`config.mk`:
```
export PLATFORM = asap7
export DESIGN_NAME = counter_arbiter
export DESIGN_NICKNAME = d
export VERILOG_FILES = /design/src/rtl/counter_arbiter.sv
export SDC_FILE = /design/constraint.sdc
export NUM_CORES = 1
export LEC_CHECK = 0
export ABC_AREA = 1
export BUFFER_PORTS_ARGS = -buffer_cell BUFx2_ASAP7_75t_R
export CORE_MARGIN = 1
export CORE_UTILIZATION = 42
export CORNER = WC
export DETAILED_ROUTE_END_ITERATION = 8
export PLACE_DENSITY = 0.66
export SLEW_MARGIN = 0
export SYNTH_ARGS = -nofsm -noshare
export SYNTH_HDL_FRONTEND = slang
export SYNTH_SLANG_ARGS = --single-unit
```
`constraint.sdc`:
```
# times in ps, capacitances in fF
create_clock -name clk -period 364 [get_ports clk]
set_clock_uncertainty 5 [all_clocks]
set_input_delay 36.4 -clock clk [delete_from_list [all_inputs] [get_ports clk]]
set_output_delay 36.4 -clock clk [all_outputs]
set_load 10 [all_outputs]
```
`src/rtl/counter_arbiter.sv`:
```
// -----------------------------------------------------------------------------
// counter_arbiter
//   Shares one WIDTH-bit down-counter interval timer between two requesters.
//   A granted requester has its interval length loaded into the counter. The
//   counter then runs down to zero, and the requester receives a one-cycle
//   done pulse. Dropping the request while the counter runs aborts the interval.
//
//   Configuration macro: COUNTER_ARB_RR_EN
//     defined   - round-robin arbitration on a tie (the requester not served
//                 last wins). The pointer resets to 1, so requester 0 wins
//                 the first tie.
//     undefined - fixed priority: req[0] always beats req[1].
//
// Ports
//   clk    in   rising-edge system clock
//   reset  in   asynchronous active-low reset (0 = in reset)
//   req    in   [1:0]       per-requester level request
//   len0   in   [WIDTH-1:0] interval load value for requester 0 (sampled at grant)
//   len1   in   [WIDTH-1:0] interval load value for requester 1 (sampled at grant)
//   gnt    out  [1:0]       one-hot grant, held for the whole interval
//   done   out  [1:0]       one-cycle expiry pulse to the granted requester
//   busy   out              high whenever the FSM is not IDLE
//   q      out  [WIDTH-1:0] current counter value
// -----------------------------------------------------------------------------
module counter_arbiter #(
    parameter int WIDTH = 4
) (
    input  logic             clk,
    input  logic             reset,
    input  logic [1:0]       req,
    input  logic [WIDTH-1:0] len0,
    input  logic [WIDTH-1:0] len1,
    output logic [1:0]       gnt,
    output logic [1:0]       done,
    output logic             busy,
    output logic [WIDTH-1:0] q
);

    typedef enum logic [1:0] {
        IDLE = 2'd0,
        RUN  = 2'd1,
        DONE = 2'd2
    } state_t;

    state_t           state_r;
    state_t           state_nx_s;
    logic [1:0]       gnt_r;
    logic [1:0]       gnt_nx_s;
    logic [1:0]       done_r;
    logic [1:0]       done_nx_s;
    logic             busy_r;
    logic             busy_nx_s;
    logic [WIDTH-1:0] q_r;
    logic [WIDTH-1:0] q_nx_s;
    logic             win_s;      // arbitration winner index (0 or 1)
    logic             req_gnt_s;  // request level of the currently granted requester

`ifdef COUNTER_ARB_RR_EN
    logic             last_r;     // index of the requester served last
    logic             grant_s;    // a grant is issued at this edge

    // Tie goes to the requester not served last; a lone requester always wins.
    always_comb begin
        win_s = 1'b0;
        if (req == 2'b11) begin
            win_s = ~last_r;
        end else begin
            win_s = req[1];
        end
    end

    // Last-served pointer, updated at every grant (including later aborts).
    always_ff @(posedge clk or negedge reset) begin
        if (!reset) begin
            last_r <= 1'b1;
        end else if (grant_s) begin
            last_r <= win_s;
        end else begin
            last_r <= last_r;
        end
    end

    assign grant_s = (state_r == IDLE) && (req != 2'b00);
`else
    // Fixed priority: requester 1 wins only when requester 0 is not asking.
    always_comb begin
        win_s = 1'b0;
        if (req[0]) begin
            win_s = 1'b0;
        end else begin
            win_s = 1'b1;
        end
    end
`endif

    // The grant is one-hot, so gnt_r[1] identifies the granted requester.
    assign req_gnt_s = gnt_r[1] ? req[1] : req[0];

    // Next-state and next-output logic for the IDLE/RUN/DONE sequencer.
    always_comb begin
        state_nx_s = state_r;
        gnt_nx_s   = gnt_r;
        done_nx_s  = 2'b00;
        q_nx_s     = q_r;
        case (state_r)
            IDLE: begin
                if (req != 2'b00) begin
                    state_nx_s = RUN;
                    gnt_nx_s   = win_s ? 2'b10 : 2'b01;
                    q_nx_s     = win_s ? len1 : len0;
                end else begin
                    state_nx_s = IDLE;
                    gnt_nx_s   = 2'b00;
                end
            end
            RUN: begin
                // Abort has priority over both decrement and expiry; q holds.
                if (!req_gnt_s) begin
                    state_nx_s = IDLE;
                    gnt_nx_s   = 2'b00;
                end else if (q_r != {WIDTH{1'b0}}) begin
                    q_nx_s = q_r - {{(WIDTH-1){1'b0}}, 1'b1};
                end else begin
                    state_nx_s = DONE;
                    done_nx_s  = gnt_r;
                end
            end
            DONE: begin
                state_nx_s = IDLE;
                gnt_nx_s   = 2'b00;
            end
            default: begin
                state_nx_s = IDLE;
                gnt_nx_s   = 2'b00;
                q_nx_s     = {WIDTH{1'b0}};
            end
        endcase
        busy_nx_s = (state_nx_s != IDLE);
    end

    // State and registered outputs.
    always_ff @(posedge clk or negedge reset) begin
        if (!reset) begin
            state_r <= IDLE;
            gnt_r   <= 2'b00;
            done_r  <= 2'b00;
            busy_r  <= 1'b0;
            q_r     <= {WIDTH{1'b0}};
        end else begin
            state_r <= state_nx_s;
            gnt_r   <= gnt_nx_s;
            done_r  <= done_nx_s;
            busy_r  <= busy_nx_s;
            q_r     <= q_nx_s;
        end
    end

    assign gnt  = gnt_r;
    assign done = done_r;
    assign busy = busy_r;
    assign q    = q_r;

endmodule

```
**Yosys cells after proc, flatten, opt, wreduce, memory -nomap -nowiden**

Index checks and enable logic that the tools add are counted.

- Register bits after elaboration: 11

- Add/subtract/negate cells: 1
- Eq/ne operators: 6
- Muxes and demuxes: 17
- Bitwise gates (word level): 1
- Reductions and logical operators: 5

Operators by type and width:

| operator | count |
|---|---|
| 2-to-1 mux 2 bit | 8 |
| 2-to-1 mux 4 bit | 4 |
| case mux 4 bit (3 select lines) | 1 |
| inequality test 2 bit, second input constant | 4 |
| case mux 2 bit (2 select lines) | 2 |
| AND reduction 4 bit | 1 |
| nonzero test 2 bit | 2 |
| nonzero test 4 bit | 1 |
| subtractor 4 x 1 -> 4 bit, second input constant | 1 |
| == test 2 x 1 -> 1 bit, second input constant | 1 |
| == test 2 bit, second input constant | 1 |
| zero test 2 bit | 1 |
| 2-to-1 mux 1 bit | 2 |
| inverter 1 bit | 1 |

**Depth between registers and ports, before layout**

Gate-level depths: netlist of run 1.

- Word-level depth: 5
- Gate-level depth with buffers: 7
- Gate-level depth less buffers: 7

**Worst setup path before layout of run 1**

No wires, ideal clock.

- Kind: register to register
- Start point: reg q_r[0], in the netlist q[0]
- End point: reg q_r[1], in the netlist q[1]
- Library setup time: 38.0 ps
- Data arrival time: 326.8 ps
- Data required time: 321.0 ps
- Setup slack: -5.8 ps
- Cell stages (with the launch flop): 7
- Buffers on the path: 0
- Period minus slack after synthesis: 369.8 ps
- Path through: DFFASRHQNx1 -> INVx1 -> NAND2x1 -> AO21x1 -> OAI21x1 -> NAND2x1 -> NAND2x1

- Word-level cells in the longest chain between the ends: 4
- Elaborated cells on any way between the ends: 7
- Classes of those cells: add/sub: 1; eq/ne: 1; mux: 3; reduce/logical: 2

RTL lines:

| element | line | text |
|---|---|---|
| start: declaration | 53 | `logic [WIDTH-1:0] q_r;` |
| start signal: assignment | 148 | `q_r <= {WIDTH{1'b0}};` |
| start signal: assignment | 154 | `q_r <= q_nx_s;` |
| subtractor 4 x 1 -> 4 bit | 122 | `q_nx_s = q_r - {{(WIDTH-1){1'b0}}, 1'b1};` |
| 2-to-1 mux 4 bit | 121 | `end else if (q_r != {WIDTH{1'b0}}) begin` |
| 2-to-1 mux 4 bit | 118 | `if (!req_gnt_s) begin` |
| case mux 4 bit (3 select lines) | 105 | `case (state_r)` |

Several ways; a longest one is shown, not always the timed one. The select of a mux whose other input is x is not followed.
A chain may end at the register's enable or synchronous reset.

**Worst setup path in the final report of run 1**

- Start point: reg state_r[1]
- End point: reg q_r[0], in the netlist q[0]

- Word-level cells in the longest chain between the ends: 3
- Elaborated cells on any way between the ends: 9
- Classes of those cells: eq/ne: 5; mux: 1; bitwise: 1; reduce/logical: 2

RTL lines:

| element | line | text |
|---|---|---|
| start: declaration | 45 | `state_t state_r;` |
| start signal: assignment | 150 | `state_r <= state_nx_s;` |
| == test 2 x 1 -> 1 bit (tied with other cells) | 105 |  |
| inequality test 2 bit (no source line) / inverter 1 bit (equally long branches) | -- |  |
| AND reduction 4 bit (no source line) | -- |  |

Several ways; a longest one is shown, not always the timed one.

==> results.cfg, run 1 <==
[floorplan]
die_h_um = 7.054
io_pins = 21
num_rows = 18
start_util = 0.4397
dieArea_um2 = 49.76
core_area_um2 = 24.41
die_x_um = 7.054

[sta]
finalHoldViolCount = 0
finalCritPeriodShare = 0.9682
maxSlewHeadroom = 0.7090
finalMaxSlewViolations = 0
setup_tns_ps = 0
worst_slew_pin_slew_ps = 93.11
fin_crit_ps = 352.4
holdWs_ps = 4.836
grt_setup_unrepaired = false
fmax_mhz = 2838
finalSetupViolCount = 0
final.setup.worst_slack_ps = 11.59

[worst_setup_path]
cp.arrival_ps = 379
criticalPathCategory = register to register
cp-end-kind = register
r2r-start = state_r[1]
cp-start-kind = register
critPathLaunch = state_r[1]
worstPathMaxFanout = 6
crit_required_ps = 391

[global_routing]
grt_pass1_vias = 813
grt_overflow = 0
track_usage = 0.05332
grt_max_degree = 12
grt_pass1_wl_um = 333

[synthesis]
synth.distinct_cells = 20
yosysTopAreaCellShare = 0.3886
synthCells = 80
synth-seq-cells = 11
synth_most_common_cell = NAND2x1
synthTopCellsByArea = DFFASRHQNx1 39%, NAND2x1 11%, OAI21x1 9.8%
yosysTopAreaCell = DFFASRHQNx1
synthArstFlopShare = 1.000
seq_area_frac_synth = 0.3886
synth_common_cells = 13 x NAND2x1, 12 x INVx1, 11 x DFFASRHQNx1
synth_warnings = 1
synth_flop_cell = DFFASRHQNx1
synth_area_per_cell_um2 = 0.1341
syn-cell-area_um2 = 10.73

[drt]
via_per_inst = 5.123
routed_wl_um = 191
firstDrtPassIters = 2
wl_per_cell_um = 1.240
drc = 0
routed-wl-m4_um = 18
initialDrtViolationCount = 4
vias = 789
ant_nets = 0
wl_m2_um = 69
wl_m3_um = 89

[cells_and_area]
layout.cells.non_filler = 154
fin_nets = 131
diodes = 0
area_growth_pct = 32.34
layout-drive-gt1-share = 0.3729
postLayoutCoreUtil = 0.5818

[clock_network]
cts_tree = done
insertion_delay_ps = 59
cts_root_buffer = BUFx2
path_clk_slew_ps = 33
cts_setup_buffers = 0
cts.htree.levels = 1
cts_sinks = 11
ctsResizeCount = 0
ctsHoldBuffers = 2
clk_path_buf_depth = 2
numCtsBuffers = 3

[status]
status = finished, final reports clean

[place]
portBuffers = 20
dp_hpwl_um = 158.1
placed_cells = 148
gp_congestion = 0.4689
pre_cts_slack_ps = 13.42

[hold_path]
hold_class = primary input to register
hp-start = req[0]

[power_and_ir_drop]
p_leak_nw = 121.3
power_density_nw_per_um2 = 15100
ir_worst_vdd_mv = 5.498

[flow_run]
maxCapViolations = 0
state kept, by name, summed over array words and instances, names as in the netlist:
name	cells
done	2
gnt	2
q	4
busy	1
state_r	2
layer usage:
layer | vias to the layer above | part of all wire | global-route usage
M5 | 0 | 0.068 | 0.03498
M3 | 40 | 0.47 | 0.1052
M2 | 425 | 0.36 | 0.1014
M4 | 13 | 0.094 | 0.02170
M7 | - | 0 | 0
M1 | 311 | - | -
M6 | 0 | 0 | 0
through the flow:
| step | area (um2) | total power [W] |
|---|---|---|
| final | 14.20 | 0.0002144 |
| after global routing | 14.20 | 0.0002235 |
| after CTS | 14.20 | 0.0002158 |
| after detailed placement | 13.76 | 0.0001973 |
| after global placement | 13.76 | 0.0001968 |
| after floorplan | 11.18 | 0.0001735 |
worst max-delay path: stages (launching register included):
cell and delay (ps):
DFFASRHQNx1 127, NAND2x2 62, NOR3x2 40, AOI21x1 45
NAND2x1 25, NAND2x1 20
final cells by class:
type / instances / area (um2)
clock buffer: 4 / 0.2916
fill: 165 / 10.21
inverter: 17 / 0.8602
tie: 11 / 0.4811
multi-input combinational: 50 / 5.526
sequential: 11 / 4.170
timing repair buffer: 25 / 1.823
tap: 36 / 1.050
final timing paths:
kind,to,slack [ps],cells after the start
worst min register to register,gnt[0],110,2
worst max register to register,q[0],12,5
worst max-delay path,q[0],12,5
worst min-delay path,gnt[1],5,2
max in group asynchronous,done[0],313,3
min in group asynchronous,gnt[1],15,3
logic make-up after synthesis:
logic type,share of synthesized area
simple gates,0.2853
compound gates,0.2147
buf+inv,0.09239
flops,0.3886
xor+xnor,0.01495
other cells,0.004076
placed cells by master (no fill, tap or decap):
cell	count
OAI21x1	9
OA21x2	2
AND3x1	1
NAND3x1	2
INVx2	4
AOI21x1	3
AND2x2	2
NAND2x1	13
TIEHIx1	11
AND2x4	1
OAI22x1	3
NAND2x2	2
NOR2x1	7
DFFASRHQNx1	11
INVx1	11
NOR3x2	1
INVx3	2
XOR2x2	1
BUFx2	29
AO21x1	3
power by group:
part	total (W)	internal [W]	switching [W]
combinational	0.000147	0.0000478	0.0000991
sequential	0.0000493	0.0000403	0.00000898
clock	0.0000181	0.00000865	0.00000947
total	0.000214	0.0000968	0.000118
Power figures use the tool's default switching activity.
==> run 2: changes to the inputs <==
Settings changed: PLACE_DENSITY 0.66 to 0.75, SLEW_MARGIN 0 to not set.
==> run 2 against run 1 <==
Against the previous run:
- final cell count increased by 0.65%
- non-clock buffer count up 1
- count of clock-buffer cells in the layout unchanged
- flip-flop and latch count did not move
- sequential power hardly changed
- utilization up 0.30 points
- global-route usage down 0.13 points
- fmax rose by 1.7%
- sequential share of layout area decreased by 0.15 points
- highest routed layer unchanged
- largest power group unchanged
==> results.cfg, run 2 (synthesis results as in run 1) <==
[status]
status = finished, final reports clean

[drt]
routed-wl-m4_um = 10
drc = 0
routed_wl_um = 188
wl_m2_um = 71
ant_nets = 0
wl_m3_um = 89
firstDrtPassIters = 3
via_per_inst = 4.916
initialDrtViolationCount = 29
wl_per_cell_um = 1.213
vias = 762

[cells_and_area]
layout-drive-gt1-share = 0.3782
layout_common_cells = 30 x BUFx2, 13 x NAND2x1, 11 x INVx1, 11 x DFFASRHQNx1, 11 x TIEHIx1
fin_nets = 132
area_growth_pct = 33.01
largest_register_ffs = 4
diodes = 0
final_common_cell = BUFx2

[flow_run]
maxCapViolations = 0

[place]
gp_congestion = 0.4793
portBuffers = 20
dp_hpwl_um = 162.5

[sta]
fmax_mhz = 2886
finalHoldViolCount = 0
finalSetupViolCount = 0
finalCritPeriodShare = 0.9520
finalMaxSlewViolations = 0
fin_crit_ps = 346.5
setup_tns_ps = 0
worst_slew_pin_slew_ps = 91.04
maxSlewHeadroom = 0.7155
grt_setup_unrepaired = false

[worst_setup_path]
cp_cell_sequence = NAND2x2 > NOR3x2 > AOI21x1 > INVx1 > OAI21x1
crit_required_ps = 388
critical_path.top_delay_family = flip-flops
cp-end-kind = register
cp.arrival_ps = 370
path_buf_inv = 1
max_stage_delay_ps = 127
cp-start-kind = register
criticalPathCategory = register to register
cp_slowest_cell = DFFASRHQNx1
worstPathMaxFanout = 6

[power_and_ir_drop]
seqPwrFrac = 0.229
swShare = 0.5453
p_switching_w = 0.0001176
p_leak_nw = 122.3
ir_worst_vdd_mv = 5.829
pwr-share-clk = 0.082
combPwrFrac = 0.688
power_w = 0.0002157
internal_power_w = 0.00009795
power_density_nw_per_um2 = 15110

[floorplan]
die_x_um = 7.054
io_pins = 21
die_h_um = 7.054
core_area_um2 = 24.41
start_util = 0.4397
num_rows = 18
dieArea_um2 = 49.76

[global_routing]
grt_pass1_vias = 808
grt_max_degree = 12
grt_pass1_wl_um = 332
track_usage = 0.05201
grt_overflow = 0

[clock_network]
cts.htree.levels = 1
numCtsBuffers = 3
cts_root_buffer = BUFx2
cts_sinks = 11
path_clk_slew_ps = 33
ctsHoldBuffers = 2
insertion_delay_ps = 59
clk_path_buf_depth = 2
cts_setup_buffers = 0
ctsResizeCount = 0
cts_tree = done

[hold_path]
hold_class = primary input to register
run 2: metrics by stage:
stage | hold WS [ps] | worst slack (ps) | area, um2 | std cells | utilization
6_report | 5.674 | 17.47 | 14.27 | 155 | 0.5848
5_1_grt | 2.740 | 6.731 | 14.27 | 155 | 0.5848
2_1_floorplan | 3.152 | 2.253 | 11.18 | 90 | -
3_5_place_dp | 42.32 | 20.84 | 13.84 | 149 | 0.5669
4_1_cts | 4.794 | 16.55 | 14.27 | 155 | 0.5848
3_3_place_gp | 41.73 | 27.11 | 13.84 | 149 | 0.5669
run 2: final cells by class:
class	instances	area [um2]
tie cells	11	0.4811
fillers	145	10.13
clock buffers	4	0.2916
multi-input cells	50	5.526
repair buffers	26	1.895
inverters	17	0.8602
well taps	36	1.050
flip-flops and latches	11	4.170
run 2: worst reg2reg max path, stage by stage, from the launching register on:
cell and delay [ps]:
DFFASRHQNx1 127, NAND2x2 59, NOR3x2 39, AOI21x1 43, INVx1 24, OAI21x1 19
run 2: path summary, 6_finish.rpt:
path	end	startpoint	cells past startpoint	slack, ps
worst min-delay path	gnt[1]	req[0]	2	6
worst min register to register	gnt[0]	gnt[0]	2	113
worst max-delay path	q[3]	state_r[1]	5	17
worst max register to register	q[3]	state_r[1]	5	17
max in group asynchronous	state_r[0]	reset	3	312
min in group asynchronous	done[1]	reset	3	14
run 2: power groups by stage:
| stage | combinational [W] | sequential [W] | clock [W] |
|---|---|---|---|
| floorplan | 0.000123 | 0.0000500 | 0 |
| global placement | 0.000148 | 0.0000499 | 0 |
| detailed placement | 0.000149 | 0.0000502 | 0 |
| CTS | 0.000150 | 0.0000496 | 0.0000181 |
| global route | 0.000155 | 0.0000501 | 0.0000196 |
| finish | 0.000148 | 0.0000495 | 0.0000177 |
run 2: layer usage:
metal	part of all wire	track usage	vias up
M5	0.085	0.03328	0
M4	0.053	0.01336	17
M7	0	0	-
M1	-	-	313
M3	0.47	0.09949	34
M6	0	0	0
M2	0.38	0.1106	398
